The PDK used here is ASAP7 with modified .lib files: the timing, capacitance and power values were changed, while the .lef, .gds and wire RC files are unchanged. All results below are for the modified .lib, and differ from what the original PDK gives.

===== config.mk =====
export PLATFORM = asap7
export DESIGN_NAME = seg_display_mux
export DESIGN_NICKNAME = d
export VERILOG_FILES = /design/src/rtl/seg_display_mux.sv
export SDC_FILE = /design/constraint.sdc
export NUM_CORES = 1
export LEC_CHECK = 0
export BUFFER_PORTS_ARGS = -buffer_cell BUFx4_ASAP7_75t_R
export CORE_ASPECT_RATIO = 0.9
export CORE_MARGIN = 2.5
export CORE_UTILIZATION = 35
export CORNER = WC
export DETAILED_ROUTE_END_ITERATION = 10
export GPL_TIMING_DRIVEN = 0
export PLACE_DENSITY = 0.64
export SLEW_MARGIN = 20
export SYNTH_ARGS = -nofsm -noshare
export SYNTH_HDL_FRONTEND = slang
export SYNTH_SLANG_ARGS = --single-unit
export WC_NLDM_LIB_FILES = /design/modified/asap7sc7p5t_AO_RVT_SS_nldm_211120.lib /design/modified/asap7sc7p5t_INVBUF_RVT_SS_nldm_220122.lib /design/modified/asap7sc7p5t_OA_RVT_SS_nldm_211120.lib /design/modified/asap7sc7p5t_SIMPLE_RVT_SS_nldm_211120.lib /design/modified/asap7sc7p5t_SEQ_RVT_SS_nldm_220123.lib

===== constraint.sdc =====
# times in ps, capacitances in fF
create_clock -name clk -period 560 [get_ports clk]
set_input_delay 84 -clock clk [delete_from_list [all_inputs] [get_ports clk]]
set_output_delay 84 -clock clk [all_outputs]
set_load 0.5 [all_outputs]

===== src/rtl/seg_display_mux.sv =====
// seg_display_mux
//   Time-multiplexes two hex digits onto one shared, active-low seven-segment bus.
//   Sequence: DIG0_ON -> BLANK0 -> DIG1_ON -> BLANK1 -> DIG0_ON.
//   The blank states keep both digits dark between digits, which stops ghosting.
//   'frame' pulses for one cycle each time DIG0_ON is entered.
//   Optional feature: define SEG_LZB_EN for leading-zero blanking on digit 1.
//   Timing does not change when SEG_LZB_EN is defined.
module seg_display_mux #(
    parameter int DIG_CYCLES   = 12000,  // cycles each digit is lit, >= 1
    parameter int BLANK_CYCLES = 600     // dark cycles between digits, 0 = no blanking
) (
    input  logic       clk,
    input  logic       reset,
    input  logic [3:0] digit0,
    input  logic [3:0] digit1,
    output logic [6:0] seg,
    output logic [1:0] an,
    output logic       frame
);

    localparam int MAX_CYCLES   = (DIG_CYCLES > BLANK_CYCLES) ? DIG_CYCLES : BLANK_CYCLES;
    localparam int CW           = $clog2(MAX_CYCLES + 1);
    // With no blanking, a blank state can only be reached by reset.
    // That state then lasts a single cycle.
    localparam int BLANK_LAST_I = (BLANK_CYCLES == 0) ? 0 : BLANK_CYCLES - 1;

    localparam logic [CW-1:0] DIG_LAST   = CW'(DIG_CYCLES - 1);
    localparam logic [CW-1:0] BLANK_LAST = CW'(BLANK_LAST_I);

    localparam logic [6:0] SEG_OFF = 7'h7F;
    localparam logic [1:0] AN_OFF  = 2'b11;

    typedef enum logic [1:0] {
        DIG0_ON = 2'd0,
        BLANK0  = 2'd1,
        DIG1_ON = 2'd2,
        BLANK1  = 2'd3
    } state_t;

    state_t        state, state_nx;
    logic [CW-1:0] cnt, cnt_nx;
    logic          last;

    logic [6:0]    seg_nx;
    logic [1:0]    an_nx;
    logic          frame_nx;

    // Active-low hex decode, bit order {g,f,e,d,c,b,a}.
    function automatic logic [6:0] decode(input logic [3:0] d);
        logic [6:0] s;
        case (d)
            4'h0:    s = 7'h40;
            4'h1:    s = 7'h79;
            4'h2:    s = 7'h24;
            4'h3:    s = 7'h30;
            4'h4:    s = 7'h19;
            4'h5:    s = 7'h12;
            4'h6:    s = 7'h02;
            4'h7:    s = 7'h78;
            4'h8:    s = 7'h00;
            4'h9:    s = 7'h10;
            4'hA:    s = 7'h08;
            4'hB:    s = 7'h03;
            4'hC:    s = 7'h46;
            4'hD:    s = 7'h21;
            4'hE:    s = 7'h06;
            default: s = 7'h0E;
        endcase
        return s;
    endfunction

    // State and phase-counter register.
    always_ff @(posedge clk) begin
        if (reset) begin
            state <= BLANK1;
            cnt   <= '0;
        end else begin
            state <= state_nx;
            cnt   <= cnt_nx;
        end
    end

    // Next state: a state advances on the last cycle of its dwell.
    // The blank states are bypassed when there is no blanking.
    always_comb begin
        state_nx = state;
        cnt_nx   = cnt + 1'b1;
        if (state == DIG0_ON || state == DIG1_ON)
            last = (cnt == DIG_LAST);
        else
            last = (cnt == BLANK_LAST);
        if (last) begin
            cnt_nx = '0;
            case (state)
                DIG0_ON: state_nx = (BLANK_CYCLES == 0) ? DIG1_ON : BLANK0;
                BLANK0:  state_nx = DIG1_ON;
                DIG1_ON: state_nx = (BLANK_CYCLES == 0) ? DIG0_ON : BLANK1;
                default: state_nx = DIG0_ON;
            endcase
        end
    end

    // Output values for the next cycle.
    // A digit is sampled only on the edge that enters its DIG state.
    // Between state changes the outputs hold, and frame is a one-cycle pulse.
    always_comb begin
        seg_nx   = seg;
        an_nx    = an;
        frame_nx = 1'b0;
        if (last) begin
            case (state_nx)
                DIG0_ON: begin
                    seg_nx   = decode(digit0);
                    an_nx    = 2'b10;
                    frame_nx = 1'b1;
                end
                DIG1_ON: begin
`ifdef SEG_LZB_EN
                    // Leading zero on the left digit: keep the digit dark for this phase.
                    if (digit1 == 4'h0) begin
                        seg_nx = SEG_OFF;
                        an_nx  = AN_OFF;
                    end else begin
                        seg_nx = decode(digit1);
                        an_nx  = 2'b01;
                    end
`else
                    seg_nx = decode(digit1);
                    an_nx  = 2'b01;
`endif
                end
                default: begin
                    seg_nx = SEG_OFF;
                    an_nx  = AN_OFF;
                end
            endcase
        end
    end

    // Output register: outputs update on the same edge as the state.
    always_ff @(posedge clk) begin
        if (reset) begin
            seg   <= SEG_OFF;
            an    <= AN_OFF;
            frame <= 1'b0;
        end else begin
            seg   <= seg_nx;
            an    <= an_nx;
            frame <= frame_nx;
        end
    end

endmodule

===== asap7_excerpts/config.mk =====
# Excerpt of asap7/config.mk
# A value set with ?= is a default, which the design's own settings replace.
export DONT_USE_CELLS          = *x1p*_ASAP7* *xp*_ASAP7*
export DONT_USE_CELLS          += SDF* ICG*
export IO_PLACER_H             ?= M4
export IO_PLACER_V             ?= M5
export PLACE_DENSITY ?= 0.60
export MIN_ROUTING_LAYER       ?= M2
export MIN_CLK_ROUTING_LAYER   ?= M4
export MAX_ROUTING_LAYER       ?= M7

===== asap7_excerpts/tech.lef =====
# Excerpt of asap7/lef/asap7_tech_1x_201209.lef
LAYER M1
  TYPE ROUTING ;
  DIRECTION VERTICAL ;
  PITCH 0.036 ;
  WIDTH 0.018 ;
END M1
LAYER M2
  TYPE ROUTING ;
  DIRECTION HORIZONTAL ;
  WIDTH 0.018 ;
  PITCH 0.045 0.036 ;
END M2
LAYER M3
  TYPE ROUTING ;
  DIRECTION VERTICAL ;
  PITCH 0.036 ;
  WIDTH 0.018 ;
END M3
LAYER M4
  TYPE ROUTING ;
  DIRECTION HORIZONTAL ;
  PITCH 0.048 ;
  WIDTH 0.024 ;
END M4
LAYER M5
  TYPE ROUTING ;
  DIRECTION VERTICAL ;
  PITCH 0.048 ;
  WIDTH 0.024 ;
END M5
LAYER M6
  TYPE ROUTING ;
  DIRECTION HORIZONTAL ;
  PITCH 0.064 ;
  WIDTH 0.032 ;
END M6
LAYER M7
  TYPE ROUTING ;
  DIRECTION VERTICAL ;
  PITCH 0.064 ;
  WIDTH 0.032 ;
  TYPE ROUTING ;
  DIRECTION VERTICAL ;
END M7
# Excerpt of asap7/lef/asap7sc7p5t_28_R_1x_220121a.lef
SITE asap7sc7p5t
  CLASS CORE ;
  SIZE 0.054 BY 0.270 ;
END asap7sc7p5t

===== asap7_excerpts/setRC.tcl =====
# Excerpt of asap7/setRC.tcl
# kohm/um and fF/um, for estimates until the routed wires are extracted.
set_layer_rc -layer M2 -resistance 4.62311E-02 -capacitance 1.84542E-01
set_layer_rc -layer M3 -resistance 3.63251E-02 -capacitance 1.53955E-01
set_layer_rc -layer M4 -resistance 2.03083E-02 -capacitance 1.89434E-01
set_layer_rc -layer M5 -resistance 1.93005E-02 -capacitance 1.71593E-01
set_layer_rc -layer M6 -resistance 1.18619E-02 -capacitance 1.76146E-01
set_layer_rc -layer M7 -resistance 1.25311E-02 -capacitance 1.47030E-01
set_wire_rc -signal -resistance 3.23151E-02 -capacitance 1.73323E-01
set_wire_rc -clock -resistance 5.13971E-02 -capacitance 1.44549E-01

===== asap7_excerpts/modified/cells.lib =====
/* modified .lib (not the original values) */
/* Excerpt of the modified library that the flow read. It holds, for a selection of cell families,
   the type with the most instances after synthesis of the first run. Some cells of the worst setup
   path after layout of the first run are included. Delay tables are given for some arcs of that
   path, cut to the rows and columns near its slews and loads. Where several tables fit an arc's
   edges, the slowest sets its delay; tables that set no delay on this path are left out. Further
   tables are examples, with their first few index points only. All files have the units and
   conditions of the first. Other cells, attributes and tables are omitted. */
/* /design/modified/asap7sc7p5t_AO_RVT_SS_nldm_211120.lib (modified) */
library (asap7sc7p5t_AO_RVT_SS_nldm_211120) {
  delay_model : table_lookup;
  capacitive_load_unit (1,ff);
  leakage_power_unit : "1pW";
  time_unit : "1ps";
  voltage_unit : "1V";
  input_threshold_pct_fall : 50;
  input_threshold_pct_rise : 50;
  nom_voltage : 0.63;
  output_threshold_pct_fall : 50;
  output_threshold_pct_rise : 50;
  slew_lower_threshold_pct_fall : 10;
  slew_lower_threshold_pct_rise : 10;
  slew_upper_threshold_pct_fall : 90;
  slew_upper_threshold_pct_rise : 90;
  lu_table_template (delay_template_7x7_x1) {
    variable_1 : input_net_transition;
    variable_2 : total_output_net_capacitance;
  }
  cell (AOI21x1_ASAP7_75t_R) {
    area : 0.11664;
    leakage_power () {
      value : 2080.09;
    }
    pin (Y) {
      direction : output;
      function : "(!A1 * !B) + (!A2 * !B)";
      timing () {
        related_pin : "A1";
        timing_sense : negative_unate;
        timing_type : combinational;
        cell_rise (delay_template_7x7_x1) {
          index_1 ("5, 10");
          index_2 ("0.36, 0.72");
          values ( \
            "9.15382, 11.0221", \
            "10.0574, 11.9392" \
          );
        }
      }
    }
    pin (A1) {
      direction : input;
      capacitance : 1.05004;
    }
    pin (A2) {
      direction : input;
      capacitance : 0.903059;
    }
    pin (B) {
      direction : input;
      capacitance : 1.08768;
    }
  }
}
/* /design/modified/asap7sc7p5t_INVBUF_RVT_SS_nldm_220122.lib (modified) */
library (asap7sc7p5t_INVBUF_RVT_SS_nldm_211120) {
  lu_table_template (delay_template_7x7_x1) {
    variable_1 : input_net_transition;
    variable_2 : total_output_net_capacitance;
  }
  cell (BUFx2_ASAP7_75t_R) {
    area : 0.0729;
    leakage_power () {
      value : 2885.43;
    }
    pin (Y) {
      direction : output;
      function : "A";
      timing () {
        related_pin : "A";
        timing_sense : positive_unate;
        timing_type : combinational;
        cell_rise (delay_template_7x7_x1) {
          index_1 ("5, 10, 20");
          index_2 ("1.44, 2.88");
          values ( \
            "20.0138, 24.3579", \
            "21.5694, 25.933", \
            "24.5155, 28.8397" \
          );
        }
      }
    }
    pin (A) {
      direction : input;
      capacitance : 0.491305;
    }
  }
  cell (INVx1_ASAP7_75t_R) {
    area : 0.04374;
    leakage_power () {
      value : 1272.88;
    }
    pin (Y) {
      direction : output;
      function : "!A";
      timing () {
        related_pin : "A";
        timing_sense : negative_unate;
        timing_type : combinational;
        cell_rise (delay_template_7x7_x1) {
          index_1 ("5, 10, 20");
          index_2 ("0.72, 1.44, 2.88");
          values ( \
            "9.63795, 14.1846, 23.1623", \
            "11.3543, 15.9323, 24.9204", \
            "14.7537, 19.4279, 28.4361" \
          );
        }
      }
    }
    pin (A) {
      direction : input;
      capacitance : 0.538252;
    }
  }
}
/* /design/modified/asap7sc7p5t_OA_RVT_SS_nldm_211120.lib (modified) */
library (asap7sc7p5t_OA_RVT_SS_nldm_211120) {
  lu_table_template (delay_template_7x7_x1) {
    variable_1 : input_net_transition;
    variable_2 : total_output_net_capacitance;
  }
  power_lut_template (power_template_7x7_x1) {
    variable_1 : input_transition_time;
    variable_2 : total_output_net_capacitance;
  }
  cell (OA21x2_ASAP7_75t_R) {
    area : 0.10206;
    leakage_power () {
      value : 2395.85;
    }
    pin (Y) {
      direction : output;
      function : "(A1 * B) + (A2 * B)";
      timing () {
        related_pin : "A1";
        timing_sense : positive_unate;
        timing_type : combinational;
        cell_rise (delay_template_7x7_x1) {
          index_1 ("5, 10, 20");
          index_2 ("1.44, 2.88, 5.76");
          values ( \
            "28.9894, 34.5595, 44.2815", \
            "30.4593, 36.0371, 45.7622", \
            "33.7735, 39.3247, 49.0572" \
          );
        }
      }
      internal_power () {
        related_pin : "B";
        when : "(!A1 * A2)";
        rise_power (power_template_7x7_x1) {
          index_1 ("5, 10, 20");
          index_2 ("1.44, 2.88, 5.76");
          values ( \
            "0.141784, 0.148012, 0.153815", \
            "0.1398, 0.145809, 0.151712", \
            "0.136449, 0.141891, 0.147785" \
          );
        }
      }
    }
    pin (A1) {
      direction : input;
      capacitance : 0.610476;
    }
    pin (A2) {
      direction : input;
      capacitance : 0.64608;
    }
    pin (B) {
      direction : input;
      capacitance : 0.632614;
    }
  }
}
/* /design/modified/asap7sc7p5t_SIMPLE_RVT_SS_nldm_211120.lib (modified) */
library (asap7sc7p5t_SIMPLE_RVT_SS_nldm_211120) {
  lu_table_template (delay_template_7x7_x1) {
    variable_1 : input_net_transition;
    variable_2 : total_output_net_capacitance;
  }
  power_lut_template (power_template_7x7_x1) {
    variable_1 : input_transition_time;
    variable_2 : total_output_net_capacitance;
  }
  cell (AND2x2_ASAP7_75t_R) {
    area : 0.08748;
    pin (Y) {
      direction : output;
      function : "(A * B)";
      timing () {
        related_pin : "B";
        timing_sense : positive_unate;
        timing_type : combinational;
        cell_rise (delay_template_7x7_x1) {
          index_1 ("20, 40, 80");
          index_2 ("1.44, 2.88");
          values ( \
            "30.8907, 36.2172", \
            "36.8052, 42.11", \
            "45.4665, 50.9279" \
          );
        }
      }
    }
    pin (A) {
      direction : input;
      capacitance : 0.519095;
    }
    pin (B) {
      direction : input;
      capacitance : 0.56885;
    }
  }
  cell (AND3x1_ASAP7_75t_R) {
    area : 0.08748;
    leakage_power () {
      value : 1854.59;
    }
    pin (Y) {
      direction : output;
      function : "(A * B * C)";
    }
    pin (A) {
      direction : input;
      capacitance : 0.636455;
    }
    pin (B) {
      direction : input;
      capacitance : 0.592914;
    }
    pin (C) {
      direction : input;
      capacitance : 0.591998;
    }
  }
  cell (MAJx2_ASAP7_75t_R) {
    area : 0.13122;
    leakage_power () {
      value : 2556.12;
    }
    pin (Y) {
      direction : output;
      function : "(A * B) + (A * C) + (B * C)";
      timing () {
        related_pin : "A";
        timing_sense : positive_unate;
        timing_type : combinational;
        cell_rise (delay_template_7x7_x1) {
          index_1 ("5, 10, 20");
          index_2 ("1.44, 2.88, 5.76");
          values ( \
            "37.7349, 44.7434, 56.8801", \
            "39.5501, 46.5391, 58.6906", \
            "43.3547, 50.3283, 62.4567" \
          );
        }
      }
    }
    pin (A) {
      direction : input;
      capacitance : 0.611468;
    }
    pin (B) {
      direction : input;
      capacitance : 1.15085;
    }
    pin (C) {
      direction : input;
      capacitance : 0.970883;
    }
  }
  cell (NAND2x1_ASAP7_75t_R) {
    area : 0.08748;
    leakage_power () {
      value : 1621.64;
    }
    pin (Y) {
      direction : output;
      function : "(!A) + (!B)";
      timing () {
        related_pin : "A";
        timing_sense : negative_unate;
        timing_type : combinational;
        cell_rise (delay_template_7x7_x1) {
          index_1 ("5, 10, 20");
          index_2 ("0.72, 1.44, 2.88");
          values ( \
            "12.077, 15.9064, 23.4039", \
            "13.4035, 17.2658, 24.7945", \
            "16.2578, 20.0966, 27.6255" \
          );
        }
      }
      internal_power () {
        related_pin : "B";
        rise_power (power_template_7x7_x1) {
          index_1 ("5, 10");
          index_2 ("0.72, 1.44, 2.88");
          values ( \
            "0.168769, 0.174048, 0.177888", \
            "0.161838, 0.168448, 0.173026" \
          );
        }
      }
    }
    pin (A) {
      direction : input;
      capacitance : 1.01739;
    }
    pin (B) {
      direction : input;
      capacitance : 1.01689;
    }
  }
  cell (NOR2x1_ASAP7_75t_R) {
    area : 0.08748;
    leakage_power () {
      value : 2461.6;
    }
    pin (Y) {
      direction : output;
      function : "(!A * !B)";
      timing () {
        related_pin : "A";
        timing_sense : negative_unate;
        timing_type : combinational;
        cell_rise (delay_template_7x7_x1) {
          index_1 ("5, 10");
          index_2 ("0.72, 1.44");
          values ( \
            "9.34295, 12.4585", \
            "10.4365, 13.5751" \
          );
        }
      }
    }
    pin (A) {
      direction : input;
      capacitance : 0.864989;
    }
    pin (B) {
      direction : input;
      capacitance : 0.879202;
    }
  }
  cell (OR3x1_ASAP7_75t_R) {
    area : 0.08748;
    leakage_power () {
      value : 2283.31;
    }
    pin (Y) {
      direction : output;
      function : "(A) + (B) + (C)";
      timing () {
        related_pin : "C";
        timing_sense : positive_unate;
        timing_type : combinational;
        cell_fall (delay_template_7x7_x1) {
          index_1 ("40, 80, 160");
          index_2 ("0.72, 1.44, 2.88, 5.76, 11.52");
          values ( \
            "57.4557, 63.7973, 74.1445, 91.9913, 124.888", \
            "64.2408, 70.8305, 81.4294, 99.4484, 132.445", \
            "73.5488, 80.5911, 91.7319, 110.231, 143.678" \
          );
        }
      }
    }
    pin (A) {
      direction : input;
      capacitance : 0.642539;
    }
    pin (B) {
      direction : input;
      capacitance : 0.597757;
    }
    pin (C) {
      direction : input;
      capacitance : 0.598366;
    }
  }
  cell (OR5x1_ASAP7_75t_R) {
    area : 0.11664;
    pin (Y) {
      direction : output;
      function : "(A) + (B) + (C) + (D) + (E)";
      timing () {
        related_pin : "A";
        timing_sense : positive_unate;
        timing_type : combinational;
        cell_fall (delay_template_7x7_x1) {
          index_1 ("40, 80");
          index_2 ("2.88, 5.76");
          values ( \
            "95.749, 116.505", \
            "106.98, 127.811" \
          );
        }
      }
      timing () {
        related_pin : "E";
        timing_sense : positive_unate;
        timing_type : combinational;
        cell_fall (delay_template_7x7_x1) {
          index_1 ("40, 80");
          index_2 ("2.88, 5.76");
          values ( \
            "109.342, 130.098", \
            "115.21, 136.006" \
          );
        }
      }
    }
    pin (A) {
      direction : input;
      capacitance : 0.565178;
    }
    pin (B) {
      direction : input;
      capacitance : 0.508645;
    }
    pin (C) {
      direction : input;
      capacitance : 0.506837;
    }
    pin (D) {
      direction : input;
      capacitance : 0.508335;
    }
    pin (E) {
      direction : input;
      capacitance : 0.551854;
    }
  }
  cell (XNOR2x1_ASAP7_75t_R) {
    area : 0.17496;
    pin (Y) {
      direction : output;
      function : "(A * B) + (!A * !B)";
      timing () {
        related_pin : "B";
        timing_sense : negative_unate;
        timing_type : combinational;
        when : "!A";
        cell_rise (delay_template_7x7_x1) {
          index_1 ("20, 40, 80");
          index_2 ("0.72, 1.44");
          values ( \
            "18.2414, 22.8709", \
            "22.2275, 27.5638", \
            "27.5887, 34.1425" \
          );
        }
      }
    }
    pin (A) {
      direction : input;
      capacitance : 1.212;
    }
    pin (B) {
      direction : input;
      capacitance : 1.21967;
    }
  }
  cell (XNOR2x2_ASAP7_75t_R) {
    area : 0.16038;
    leakage_power () {
      value : 5018.34;
    }
    pin (Y) {
      direction : output;
      function : "(A * B) + (!A * !B)";
    }
    pin (A) {
      direction : input;
      capacitance : 0.784906;
    }
    pin (B) {
      direction : input;
      capacitance : 0.747148;
    }
  }
}
/* /design/modified/asap7sc7p5t_SEQ_RVT_SS_nldm_220123.lib (modified) */
library (asap7sc7p5t_SEQ_RVT_SS_nldm_220123) {
  lu_table_template (delay_template_7x7) {
    variable_1 : input_net_transition;
    variable_2 : total_output_net_capacitance;
  }
  power_lut_template (passive_power_template_7x1) {
    variable_1 : input_transition_time;
  }
  cell (DFFHQNx1_ASAP7_75t_R) {
    area : 0.2916;
    leakage_power () {
      value : 3777.89;
    }
    pin (QN) {
      direction : output;
      function : "IQN";
      timing () {
        related_pin : "CLK";
        timing_sense : non_unate;
        timing_type : rising_edge;
        cell_fall (delay_template_7x7) {
          index_1 ("20, 40, 80");
          index_2 ("1.44, 2.88");
          values ( \
            "87.6396, 101.506", \
            "94.8769, 108.746", \
            "106.145, 120.009" \
          );
        }
      }
    }
    pin (CLK) {
      direction : input;
      capacitance : 0.513634;
      internal_power () {
        when : "(!D * !QN)";
        fall_power (passive_power_template_7x1) {
          index_1 ("5, 10, 20");
          values ( \
            "0.442276, 0.440215, 0.4362" \
          );
        }
      }
    }
    pin (D) {
      direction : input;
      capacitance : 0.603435;
    }
    ff (IQN,IQNN) {
      clocked_on : "CLK";
      next_state : "!D";
    }
  }
}

# results with the modified .lib
; ---- Yosys cells after proc, flatten, opt, wreduce, memory -nomap -nowiden
; Memory sizes are Yosys's and may differ from the RTL's.
; Cells that the tools add are included.
; Widths: inputs -> output; s select.
[classes]
n_addsub = 1
n_eq_ne = 5
mux = 6
bitwise = 1
n_reduce_logical = 5
[ops]
columns = cell, count
row1 = $add 14x1->14 const B, 1
row2 = $eq 14x10->1 const B, 1
row3 = $eq 14x14->1 const B, 1
row4 = $pmux 7 s2, 1
row5 = $pmux 2 s3, 1
row6 = $eq 2x2->1 const B, 2
row7 = $logic_not 2->1, 2
row8 = $pmux 2 s2, 1
row9 = $reduce_or 2->1, 2
row10 = $eq 2x1->1 const B, 1
row11 = $mux 1, 2
row12 = $mux 2, 1
row13 = $logic_or 1x1->1, 1
row14 = $not 1->1, 1
[totals]
reg_bits = 26
rom_bits = 224
inputBits = 10
wordCells = 25
memories = 2
[memory_table]
columns = memory, words, word_bits, read_ports, rd_ports_with_merged_regs, write_ports, line
row1 = (no name shown), 16, 7, 1, 0, 0, 51  ; case (d)
row2 = (no name shown), 16, 7, 1, 0, 0, 51

; ---- Logic depth before layout (Yosys ltp)
; Gate-level depths: netlist of the first run.
[depth]
depth_word = 6
mapped_depth = 8
depth_no_buf = 6

; ---- Worst setup path after synthesis of the first run
; Ideal clock, no wire load.
[synth_timing]
path_type = reg-to-reg
from = register cnt[3]
to = register cnt[13]
setup_time_ps = 29.8
arrival_ps = 522.2
required_time_ps = 530.2
setup_slack_ps = 8.1
stages_incl_launch_ff = 7
path_buffers = 0
cell_sequence = DFFHQNx1 OR5x1 OR5x1 OR3x1 OR3x1 XNOR2x1 AND2x2
[synth_between]
elab_chain_len = 3
[synth_lines]
columns = element, line
row1 = start: declaration, 41  ; logic [CW-1:0] cnt, cnt_nx;
row2 = start signal: assignment, 79  ; cnt <= cnt_nx;
row3 = "parallel branches: the longest is 3 deep, another holds $add 14x1->14", -
; Several ways; the timed one is not identified.
; A chain may end at the register's enable or synchronous reset.

; ---- Final worst setup path of the first run
[layout_timing]
from = register cnt[4]
to = register cnt[13]
; The elaborated chain is that of the path after synthesis.

; ---- Use of the excerpt's cells after synthesis of the first run
[synth_cell_usage]
columns = lib_cell, count, total_area_um2
row1 = INVx1, 27, 1.181
row2 = DFFHQNx1, 26, 7.582
row3 = NAND2x1, 20, 1.750
row4 = OR3x1, 16, 1.400
row5 = AND3x1, 15, 1.312
row6 = OA21x2, 14, 1.429
row7 = BUFx2, 12, 0.875
row8 = AND2x2, 8, 0.700
row9 = AOI21x1, 7, 0.816
row10 = NOR2x1, 5, 0.437
row11 = XNOR2x2, 4, 0.642
row12 = OR5x1, 3, 0.350
row13 = MAJx2, 2, 0.262
row14 = XNOR2x1, 1, 0.175
row15 = types not in the excerpt (13), 46, 5.278
row16 = total, 206, 24.188

; ---- Cell delays on the worst setup path of the routed design of the first run
; Extracted parasitics: loads include the wires, and delays are computed at the effective capacitance, not at the whole load.
[layout_launch]
path_type = reg-to-reg
launch_clock_arrival_ps = 65.6
[layout_path_arcs]
columns = lib_cell, pins, edges, wire_delay_in_ps, input_transition_ps, fanout, load_fF, arc_delay_ps, out_arrival_ps
row1 = DFFHQNx1, CLK->QN, rise->fall, 0.0, 66.0, 2, 1.53, 103.0, 168.6
row2 = OR5x1, E->Y, fall->fall, 0.1, 43.4, 5, 4.08, 118.2, 286.9
row3 = OR5x1, A->Y, fall->fall, 0.6, 72.7, 4, 3.18, 106.9, 394.5
row4 = OR3x1, C->Y, fall->fall, 0.5, 61.4, 4, 3.15, 79.6, 474.6
row5 = OR3x1, C->Y, fall->fall, 0.1, 51.0, 2, 1.90, 69.0, 543.8
row6 = XNOR2x1, B->Y, fall->rise, 0.1, 37.3, 1, 0.65, 21.2, 565.1
row7 = AND2x2, B->Y, rise->rise, 0.1, 25.3, 1, 0.64, 29.5, 594.6
[layout_capture]
arrival_ps = 594.7
required_time_ps = 612.6
setup_slack_ps = 18.0

# results with the modified .lib
==> results of run 1 <==
-- worst max path at each step --
stage / startpoint / endpoint / slack (ps) / cells past startpoint
after CTS: cnt[3] / cnt[13] / 8 / 6
after global placement: cnt[3] / cnt[13] / -18 / 6
after detailed placement: cnt[3] / cnt[13] / -20 / 6
after floorplan: cnt[3] / cnt[13] / 8 / 6
after global routing: cnt[3] / cnt[13] / 2 / 6
final: cnt[4] / cnt[13] / 18 / 6
-- sequential cells by signal, summed over array words and instances, names as in the netlist --
register,count
an,2
cnt,14
frame,1
seg,7
state,2
-- power groups by stage --
| stage | clock [mW] | sequential, mW | combinational [mW] |
|---|---|---|---|
| 2_1_floorplan | 0 | 0.0451 | 0.0116 |
| 3_3_place_gp | 0 | 0.0451 | 0.0135 |
| 3_5_place_dp | 0 | 0.0451 | 0.0136 |
| 4_1_cts | 0.0189 | 0.0429 | 0.0145 |
| 5_1_grt | 0.0203 | 0.0430 | 0.0153 |
| 6_report | 0.0184 | 0.0429 | 0.0145 |
-- repair_timing --
| item | CTS | global route |
|---|---|---|
| gates resized for setup | 0 | 0 |
| cloned | 0 | 0 |
| pin swaps | 0 | 1 |
| endpoints found under the setup margin | 2 | 1 |
| hold buffers | 0 | 0 |
| setup buffers | 5 | 1 |
-- per-layer routing --
layer	part of all wire, %	wire length (microns)	vias up	track usage [%]
M7	0	0	-	0
M6	0	0	0	0
M5	4.8	22	0	1.418
M4	7.0	32	20	0.8344
M3	44	200	56	5.629
M2	44	204	969	7.585
M1	-	-	757	-
-- cells by family after synthesis --
group | count (synthesis) | share of synthesized area (%)
XOR/XNOR | 7 | 4.702
flip-flops | 26 | 31.34
AO/OA/AOI/OAI | 48 | 22.91
adder cells (fa/ha/maj) | 2 | 1.085
AND/OR/NAND/NOR | 84 | 31.46
buffers and inverters | 39 | 8.499
-- cell usage in the layout (no fill, tap or decap) --
master	instances
BUFx2_ASAP7_75t_R	15
NAND3x1_ASAP7_75t_R	1
XNOR2x1_ASAP7_75t_R	1
AO21x1_ASAP7_75t_R	7
XNOR2x2_ASAP7_75t_R	4
INVx4_ASAP7_75t_R	1
OAI21x1_ASAP7_75t_R	2
NOR2x1_ASAP7_75t_R	5
OR3x1_ASAP7_75t_R	16
OA211x2_ASAP7_75t_R	5
OA22x2_ASAP7_75t_R	4
DFFHQNx1_ASAP7_75t_R	26
AOI21x1_ASAP7_75t_R	7
MAJx2_ASAP7_75t_R	2
BUFx3_ASAP7_75t_R	6
OA21x2_ASAP7_75t_R	14
AND4x1_ASAP7_75t_R	3
OR4x1_ASAP7_75t_R	2
AND5x1_ASAP7_75t_R	1
AOI22x1_ASAP7_75t_R	2
OR2x2_ASAP7_75t_R	10
AO32x1_ASAP7_75t_R	5
OR5x1_ASAP7_75t_R	3
NAND2x1_ASAP7_75t_R	20
BUFx4_ASAP7_75t_R	16
AND2x2_ASAP7_75t_R	8
AND3x1_ASAP7_75t_R	15
AOI221x1_ASAP7_75t_R	2
XOR2x2_ASAP7_75t_R	2
INVx1_ASAP7_75t_R	27
-- worst register-to-register path: stages, from the launching register on --
cell	delay, ps
DFFHQNx1_ASAP7_75t_R	103
OR5x1_ASAP7_75t_R	118
OR5x1_ASAP7_75t_R	108
OR3x1_ASAP7_75t_R	80
OR3x1_ASAP7_75t_R	69
XNOR2x1_ASAP7_75t_R	21
AND2x2_ASAP7_75t_R	30
-- per-stage QoR --
stage               instance area (sq um)  util, %  worst slack, ps  total power [mW]
floorplan                           24.19        -            8.053           0.05670
global placement                    27.45    41.77           -18.08           0.05864
detailed placement                  27.45    41.77           -19.94           0.05875
CTS                                 28.20    42.90            8.454           0.07629
global route                        28.29    43.03            1.726           0.07861
finish                              28.29    43.03            17.99           0.07578
-- area by class of cell --
class                      count  share of cell area [%]
buffer                        12                   3.093
clock inverter                 1                  0.3093
sequential                    26                   26.80
timing repair buffer          22                   7.629
tap                           56                   5.773
inverter                      27                   4.175
clock buffer                   3                  0.7732
multi-input combinational    141                   51.44
==> results.yml, run 1 <==
run_status:
  outcome: "finished clean"
global_route:
  first_global_vias: 1678
  overflow: 0
  grt_usage_pct: 3.181
  grt_first_pass_wirelength_microns: 762
  maximum_number_of_pins_on_one_net_before_global_route_repair: 16
worst_hold_path:
  hold_class: "in -> reg"
  worst_hold_start: "digit0[1]"
  hold_path_end: "seg[1]"
  min_path_cells: 3
synthesis:
  synth.yosys.warnings: 1
  post_synth_main_area_contributors: "DFFHQNx1_ASAP7_75t_R, NAND2x1_ASAP7_75t_R, OA21x2_ASAP7_75t_R"
  ys_async_sr_fraction_pct: 0
  synth-seq-area-share_pct: 31.34
  synth.cells.most_frequent: "INVx1_ASAP7_75t_R, DFFHQNx1_ASAP7_75t_R, NAND2x1_ASAP7_75t_R, OR3x1_ASAP7_75t_R, AND3x1_ASAP7_75t_R"
  synth-seq-cells: 26
  synthesis.area_per_instance_sq_um: 0.1174
  netlist_area_sq_um: 24.19
  cell_taking_the_most_area_after_synthesis: "DFFHQNx1_ASAP7_75t_R"
  netlist-cell-type-count: 27
  synthesis.instances: 206
  synth_top_cell_area_share_pct: 31.34
  dominantRegCellSynth: "DFFHQNx1_ASAP7_75t_R"
  synth_fp_nets: 216
  synth_most_common_cell: "INVx1_ASAP7_75t_R"
clock_tree:
  cts_buffers: 3
  ctsHtreeMaxLevel: 1
  worstSkewPairLatency_ps: 66
  clock-root-buffer: "BUFx2_ASAP7_75t_R"
  clk_transition_reported_paths_ps: 66
  clock_net_sink_count: 26
  clock_tree_from_tritoncts: "done"
  cts.path.max_buffers: 2
critical_path:
  slowest_delay_ps: 118
  crit_slowest_cell: "OR5x1_ASAP7_75t_R"
  family_of_cells_with_the_greatest_summed_delay_on_the_critical_path: "simple AND/OR/NAND/NOR gates"
  timing.reg2reg.worst_path_depth: 6
  start_kind: "flip-flop"
  cp_max_fo: 5
  startpoint_of_the_worst_slack_reg_to_reg_timing_path: "cnt[4]"
  r2r_end: "cnt[13]"
  crit_path_kind: "reg -> reg"
  critical_path.endpoint_type: "flip-flop"
  critPathRequiredTime_ps: 613
  timing.critical_path.buf_inv: 0
  timing.critical_path.arrival_ps: 595
  worstPathCellList: "OR5x1 -> OR5x1 -> OR3x1 -> OR3x1 -> XNOR2x1 -> AND2x2"
  timing.reg2reg.setup_slack_ps: 18
floorplan:
  die_height_microns: 12.89
  initial_util_pct: 36.80
  std_cell_rows: 28
  top_level_ports: 20
  design.die.area_sq_um: 177.3
  die_w_microns: 13.76
  fp.coreArea_sq_um: 65.73
sta:
  report.final.slew_viol_count: 0
  finalHoldViolCount: 0
  fin_setup_tns_ps: 0
  tightestPinTransition_ps: 90.40
  finalClockSkew_ps: 7.929
  period_minus_slack_ps: 542.0
  timing.max_slew.rel_slack_pct: 71.75
  fin_hold_ws_ps: 39.77
  unrepaired_setup_endpoints_after_global_routing: "false"
  fraction_of_the_cycle_the_final_worst_path_needs_pct: 96.79
  finalSetupViolCount: 0
  max_clock_freq_ghz: 1.845
cells_and_area:
  final-instance-count-excl-fill: 288
  final_layout_size_suffix_gt1_share_pct: 37.50
  n_diodes: 0
  finish.net_count: 243
  nFillCells: 381
  ff_latch_area_sq_um: 7.582
  area_taken_by_multi_input_logic_gates_sq_um: 14.55
  synthToLayoutAreaGrowth_pct: 16.94
routing:
  vias_per_cell: 6.257
  remaining_number_of_nets_flagged_by_the_antenna_check_after_routing: 0
  routedWlPerCell_microns: 1.594
  routed_vias: 1802
  drc: 0
  drt-pass1-iter-count: 2
  first_iter_violations: 80
  postRouteWirelength_microns: 459
power:
  combPwrFrac_pct: 19.1
  clockPowerShare_pct: 24.3
  internal_power_summed_over_all_cells_uw: 52.71
  highest_ir_drop_seen_on_vdd_mv: 0.7593
  netSwitchingPower_uw: 22.60
  p_leak_nw: 472.2
  power_density_nw_per_um2: 2679
  switching_share_pct: 29.82
  power.sequential.fraction_pct: 56.6
placed_design:
  final_weighted_congestion_in_routability_driven_placement: 0.5327
  port_buffers: 16
  dp_hpwl_microns: 352.1
  post-place-cells: 278
run:
  max-cap-violations: 0
Power figures use the tool's default switching activity.
==> inputs of run 2 (changes only) <==
Settings changed: CORE_MARGIN 2.5 to 1.5.
# results with the modified .lib
==> run 2 against run 1 <==
Fmax fell by 0.74%. Worst hold slack improved by 0.74 ps. First-iteration DRC count fell by 64%. Critical path type unchanged. Largest power group unchanged. Highest routed layer unchanged.
==> results.yml, run 2 (same netlist as run 1, synthesis figures left out) <==
run_status:
  outcome: "finished clean"
placed_design:
  dp_hpwl_microns: 318.5
  final_weighted_congestion_in_routability_driven_placement: 0.5426
  port_buffers: 16
  dpl-instance-area_sq_um: 27.45
power:
  combPwrFrac_pct: 19.2
  power.sequential.fraction_pct: 56.6
  power_density_nw_per_um2: 2688
  switching_share_pct: 29.85
  internal_power_summed_over_all_cells_uw: 52.71
  clockPowerShare_pct: 24.2
  netSwitchingPower_uw: 22.63
  highest_ir_drop_seen_on_vdd_mv: 0.7669
  p_leak_nw: 468.6
  total_power_uw: 75.81
floorplan:
  top_level_ports: 20
  design.die.area_sq_um: 128.0
  initial_util_pct: 36.57
  std_cell_rows: 28
  die_w_microns: 11.76
  fp.coreArea_sq_um: 66.13
  die_height_microns: 10.89
sta:
  report.final.slew_viol_count: 0
  fraction_of_the_cycle_the_final_worst_path_needs_pct: 97.51
  max_clock_freq_ghz: 1.831
  period_minus_slack_ps: 546.0
  fin_setup_tns_ps: 0
  finalHoldViolCount: 0
  fin_hold_ws_ps: 40.50
  timing.max_slew.rel_slack_pct: 71.72
  tightestPinTransition_ps: 90.48
  finalSetupViolCount: 0
  finalClockSkew_ps: 7.688
  unrepaired_setup_endpoints_after_global_routing: "false"
routing:
  vias_per_cell: 6.045
  routed_vias: 1735
  drt-pass1-iter-count: 3
  remaining_number_of_nets_flagged_by_the_antenna_check_after_routing: 0
  postRouteWirelength_microns: 419
  first_iter_violations: 29
  routedWlPerCell_microns: 1.460
  drc: 0
critical_path:
  crit_slowest_cell: "OR5x1_ASAP7_75t_R"
  slowest_delay_ps: 115
  family_of_cells_with_the_greatest_summed_delay_on_the_critical_path: "simple AND/OR/NAND/NOR gates"
  timing.critical_path.buf_inv: 0
  cp_max_fo: 4
  crit_path_kind: "reg -> reg"
  critPathRequiredTime_ps: 612
  critical_path.endpoint_type: "flip-flop"
  worstPathCellList: "OR5x1 -> OR5x1 -> OR3x1 -> OR3x1 -> XNOR2x1 -> AND2x2"
  timing.critical_path.arrival_ps: 598
  start_kind: "flip-flop"
global_route:
  first_global_vias: 1657
  grt_first_pass_wirelength_microns: 726
  grt_usage_pct: 4.130
  overflow: 0
  maximum_number_of_pins_on_one_net_before_global_route_repair: 16
cells_and_area:
  synthToLayoutAreaGrowth_pct: 16.58
  final_layout_size_suffix_gt1_share_pct: 37.23
  largestRegisters: "cnt: 14 flops, seg: 7 flops"
  nFillCells: 384
  layout.cells.most_common_list: "INVx1_ASAP7_75t_R, DFFHQNx1_ASAP7_75t_R, NAND2x1_ASAP7_75t_R"
  finish.net_count: 242
  top_register: "cnt"
  largest_register_ff_count: 14
  n_diodes: 0
  postLayoutCellArea_sq_um: 28.20
  layout_commonest_cell: "INVx1_ASAP7_75t_R"
run:
  max-cap-violations: 0
clock_tree:
  clock-root-buffer: "BUFx2_ASAP7_75t_R"
  cts.path.max_buffers: 2
  cts_buffers: 3
  ctsHtreeMaxLevel: 1
  clock_tree_from_tritoncts: "done"
  worstSkewPairLatency_ps: 65
  clk_transition_reported_paths_ps: 66
  ctsResizeCount: 0
  clock_net_sink_count: 26
worst_hold_path:
  hold_class: "in -> reg"
==> run 2: changes by cell type in the layout (fill, tap and decap cells not counted) <==
cell,previous run,this run
BUFx3_ASAP7_75t_R,6,5
==> run 2: what timing repair did <==
| action | in CTS | in global routing |
|---|---|---|
| pin swaps | 1 | 1 |
| hold buffers | 0 | 0 |
| setup buffers | 4 | 1 |
| endpoints found under the setup margin | 2 | 1 |
==> run 2: routing by layer <==
layer,vias up,share of wire (%),track usage (%),wire [microns]
M2,923,47,10.62,197
M3,44,45,7.131,189
M7,-,0,0,0
M1,756,-,-,-
M4,12,3.8,0.7554,16
M5,0,3.3,1.706,14
M6,0,0,0,0
==> run 2: tightest hold or removal path: cells and delay by family <==
| kind | cells | cell delay [ps] |
|---|---|---|
| AO/OA/AOI/OAI | 2 | 26 |
| buffers and inverters | 1 | 29 |
==> run 2: through the flow <==
step	setup WS, ps	utilization [%]	cells
after global placement	-18.83	41.51	278
final	13.97	42.64	287
after global routing	0.7971	42.64	287
after CTS	5.713	42.50	286
after floorplan	8.053	-	206
after detailed placement	-19.32	41.51	278
==> run 2: area by class of cell <==
cell class                      instances  area (sq um)  share of cell area [%]
Buffer                                 12        0.8748                   3.102
Clock buffer                            3        0.2187                  0.7756
Clock inverter                          1       0.08748                  0.3102
Inverter                               27         1.181                   4.188
Multi-Input combinational cell        141         14.55                   51.60
Sequential cell                        26         7.582                   26.89
Tap cell                               56         1.633                   5.791
Timing Repair Buffer                   21         2.070                   7.342
==> run 2: final timing paths <==
path	startpoint	cells after the start	to	slack [ps]
max	cnt[1]	6	cnt[13]	14
min	digit0[1]	3	seg[1]	41
max reg2reg	cnt[1]	6	cnt[13]	14
min reg2reg	an[1]	1	an[1]	76
==> run 2: power by group through the flow <==
stage	Combinational [mW]	Sequential [mW]	Clock [mW]
2_1_floorplan	0.0116	0.0451	0
6_report	0.0145	0.0429	0.0184
3_5_place_dp	0.0136	0.0451	0
3_3_place_gp	0.0136	0.0451	0
4_1_cts	0.0145	0.0429	0.0189
5_1_grt	0.0153	0.0430	0.0200
==> inputs of run 3 (changes only) <==
Settings changed: RECOVER_POWER from default to 100.
# results with the modified .lib
==> run 3 against run 2 <==
Total power about the same. Largest power group unchanged. Design area about the same. Clock-buffer cell count unchanged. Non-clock buffer count unchanged. Sequential share of layout area about the same. First-iteration DRC count unchanged. Critical path type unchanged. Final cell count unchanged. Via count unchanged. Combinational power about the same. Worst hold slack unchanged. Routed wire length unchanged. Highest routed layer unchanged. Clock skew unchanged.
==> results.yml, run 3 (same netlist as run 1, synthesis figures left out) <==
routing:
  routed_vias: 1735
  routedWlPerCell_microns: 1.460
  drt-pass1-iter-count: 3
  m3_length_microns: 189
  postRouteWirelength_microns: 419
  vias_per_cell: 6.045
  first_iter_violations: 29
  wl_m2_microns: 197
  wl_m4_microns: 16
  drc: 0
  remaining_number_of_nets_flagged_by_the_antenna_check_after_routing: 0
sta:
  unrepaired_setup_endpoints_after_global_routing: "false"
  finalSetupViolCount: 0
  finalHoldViolCount: 0
  fraction_of_the_cycle_the_final_worst_path_needs_pct: 97.51
  max_clock_freq_ghz: 1.831
  period_minus_slack_ps: 546.0
  finalClockSkew_ps: 7.688
  timing.final.ws_setup_ps: 13.97
  tightestPinTransition_ps: 90.48
  timing.max_slew.rel_slack_pct: 71.72
  fin_setup_tns_ps: 0
  report.final.slew_viol_count: 0
  fin_hold_ws_ps: 40.50
cells_and_area:
  layout.cells.most_common_list: "INVx1_ASAP7_75t_R, DFFHQNx1_ASAP7_75t_R, NAND2x1_ASAP7_75t_R"
  layout_commonest_cell: "INVx1_ASAP7_75t_R"
  largest_register_ff_count: 14
  largestRegisters: "cnt: 14 flops, seg: 7 flops"
  synthToLayoutAreaGrowth_pct: 16.52
  top_register: "cnt"
  finish.net_count: 242
  n_diodes: 0
  final_layout_size_suffix_gt1_share_pct: 37.23
  final-instance-count-excl-fill: 287
clock_tree:
  cts_buffers: 3
  clk_transition_reported_paths_ps: 66
  clock_net_sink_count: 26
  ctsResizeCount: 0
  clock_tree_from_tritoncts: "done"
  worstSkewPairLatency_ps: 65
  cts.path.max_buffers: 2
  ctsHtreeMaxLevel: 1
  number_of_hold_buffers_added_after_cts: 0
  clock-root-buffer: "BUFx2_ASAP7_75t_R"
power:
  combPwrFrac_pct: 19.2
  p_leak_nw: 467.9
  netSwitchingPower_uw: 22.63
  clockPowerShare_pct: 24.2
  highest_ir_drop_seen_on_vdd_mv: 0.7669
  power.sequential.fraction_pct: 56.6
  power_density_nw_per_um2: 2689
  internal_power_summed_over_all_cells_uw: 52.68
  switching_share_pct: 29.86
critical_path:
  crit_path_kind: "reg -> reg"
  startpoint_of_the_worst_slack_reg_to_reg_timing_path: "cnt[1]"
  cp_max_fo: 4
  timing.critical_path.arrival_ps: 598
  start_kind: "flip-flop"
  critPathRequiredTime_ps: 612
  r2r_end: "cnt[13]"
  timing.reg2reg.worst_path_depth: 6
  critical_path.endpoint_type: "flip-flop"
  timing.reg2reg.setup_slack_ps: 14
global_route:
  grt_usage_pct: 4.130
  grt_first_pass_wirelength_microns: 726
  first_global_vias: 1657
  overflow: 0
  maximum_number_of_pins_on_one_net_before_global_route_repair: 16
run:
  max-cap-violations: 0
worst_hold_path:
  hold_path_end: "seg[1]"
  worst_hold_start: "digit0[1]"
  hold_class: "in -> reg"
  min_path_cells: 3
placed_design:
  final_weighted_congestion_in_routability_driven_placement: 0.5426
  dp_hpwl_microns: 318.5
  post-place-cells: 278
  port_buffers: 16
  dp_slack_ps: -19.32
floorplan:
  die_height_microns: 10.89
  die_w_microns: 11.76
  std_cell_rows: 28
  initial_util_pct: 36.57
  top_level_ports: 20
  fp.coreArea_sq_um: 66.13
  design.die.area_sq_um: 128.0
run_status:
  outcome: "finished clean"
[run 3: cell types whose count changed in the layout (fill, tap and decap cells not counted)]
cell,before,now
BUFx3_ASAP7_75t_R,5,4
BUFx2_ASAP7_75t_R,15,16
[run 3: final cells by class]
cell class                      instances  area, sq um
Sequential cell                        26        7.582
Inverter                               27        1.181
Multi-Input combinational cell        141        14.55
Clock buffer                            3       0.2187
Fill cell                             383        37.95
Tap cell                               56        1.633
Buffer                                 12       0.8748
Clock inverter                          1      0.08748
Timing Repair Buffer                   21        2.056
[run 3: per-stage QoR]
step | util (%) | cell area (sq um) | total power, mW
after floorplan | - | 24.19 | 0.05670
after global placement | 41.51 | 27.45 | 0.05871
after detailed placement | 41.51 | 27.45 | 0.05878
after CTS | 42.50 | 28.11 | 0.07635
after global routing | 42.61 | 28.18 | 0.07823
final | 42.61 | 28.18 | 0.07578
[run 3: critical path: stages (launching register included)]
cell and delay, ps:
DFFHQNx1_ASAP7_75t_R 103, OR5x1_ASAP7_75t_R 112, OR5x1_ASAP7_75t_R 115, OR3x1_ASAP7_75t_R 82, OR3x1_ASAP7_75t_R 70, XNOR2x1_ASAP7_75t_R 21
AND2x2_ASAP7_75t_R 29
[run 3: per-layer routing]
| layer | vias to the layer above | GRT usage (%) | part of all wire [%] |
|---|---|---|---|
| M1 | 756 | - | - |
| M2 | 923 | 10.62 | 47 |
| M5 | 0 | 1.706 | 3.3 |
| M7 | - | 0 | 0 |
| M3 | 44 | 7.131 | 45 |
| M6 | 0 | 0 | 0 |
| M4 | 12 | 0.7554 | 3.8 |
[run 3: power by group through the flow]
stage                     registers [mW]  clock network (mW)  logic (mW)
after floorplan                   0.0451                   0      0.0116
after global placement            0.0451                   0      0.0136
after detailed placement          0.0451                   0      0.0136
after CTS                         0.0429              0.0189      0.0145
after global routing              0.0430              0.0200      0.0153
final                             0.0429              0.0184      0.0145
[run 3: how the worst max path moves through the flow]
stage / startpoint / to / slack, ps / cells past startpoint
after CTS: cnt[0] / cnt[13] / 6 / 6
after detailed placement: cnt[3] / cnt[13] / -19 / 6
after global placement: cnt[3] / cnt[13] / -19 / 6
final: cnt[1] / cnt[13] / 14 / 6
after floorplan: cnt[3] / cnt[13] / 8 / 6
after global routing: cnt[1] / cnt[13] / 0.8 / 6
[run 3: repair_timing]
item	4_1_cts	5_1_grt
hold endpoints to repair	0	0
endpoints found under the setup margin	2	1
gates cloned	0	0
setup buffers	4	1
pin swaps	1	1
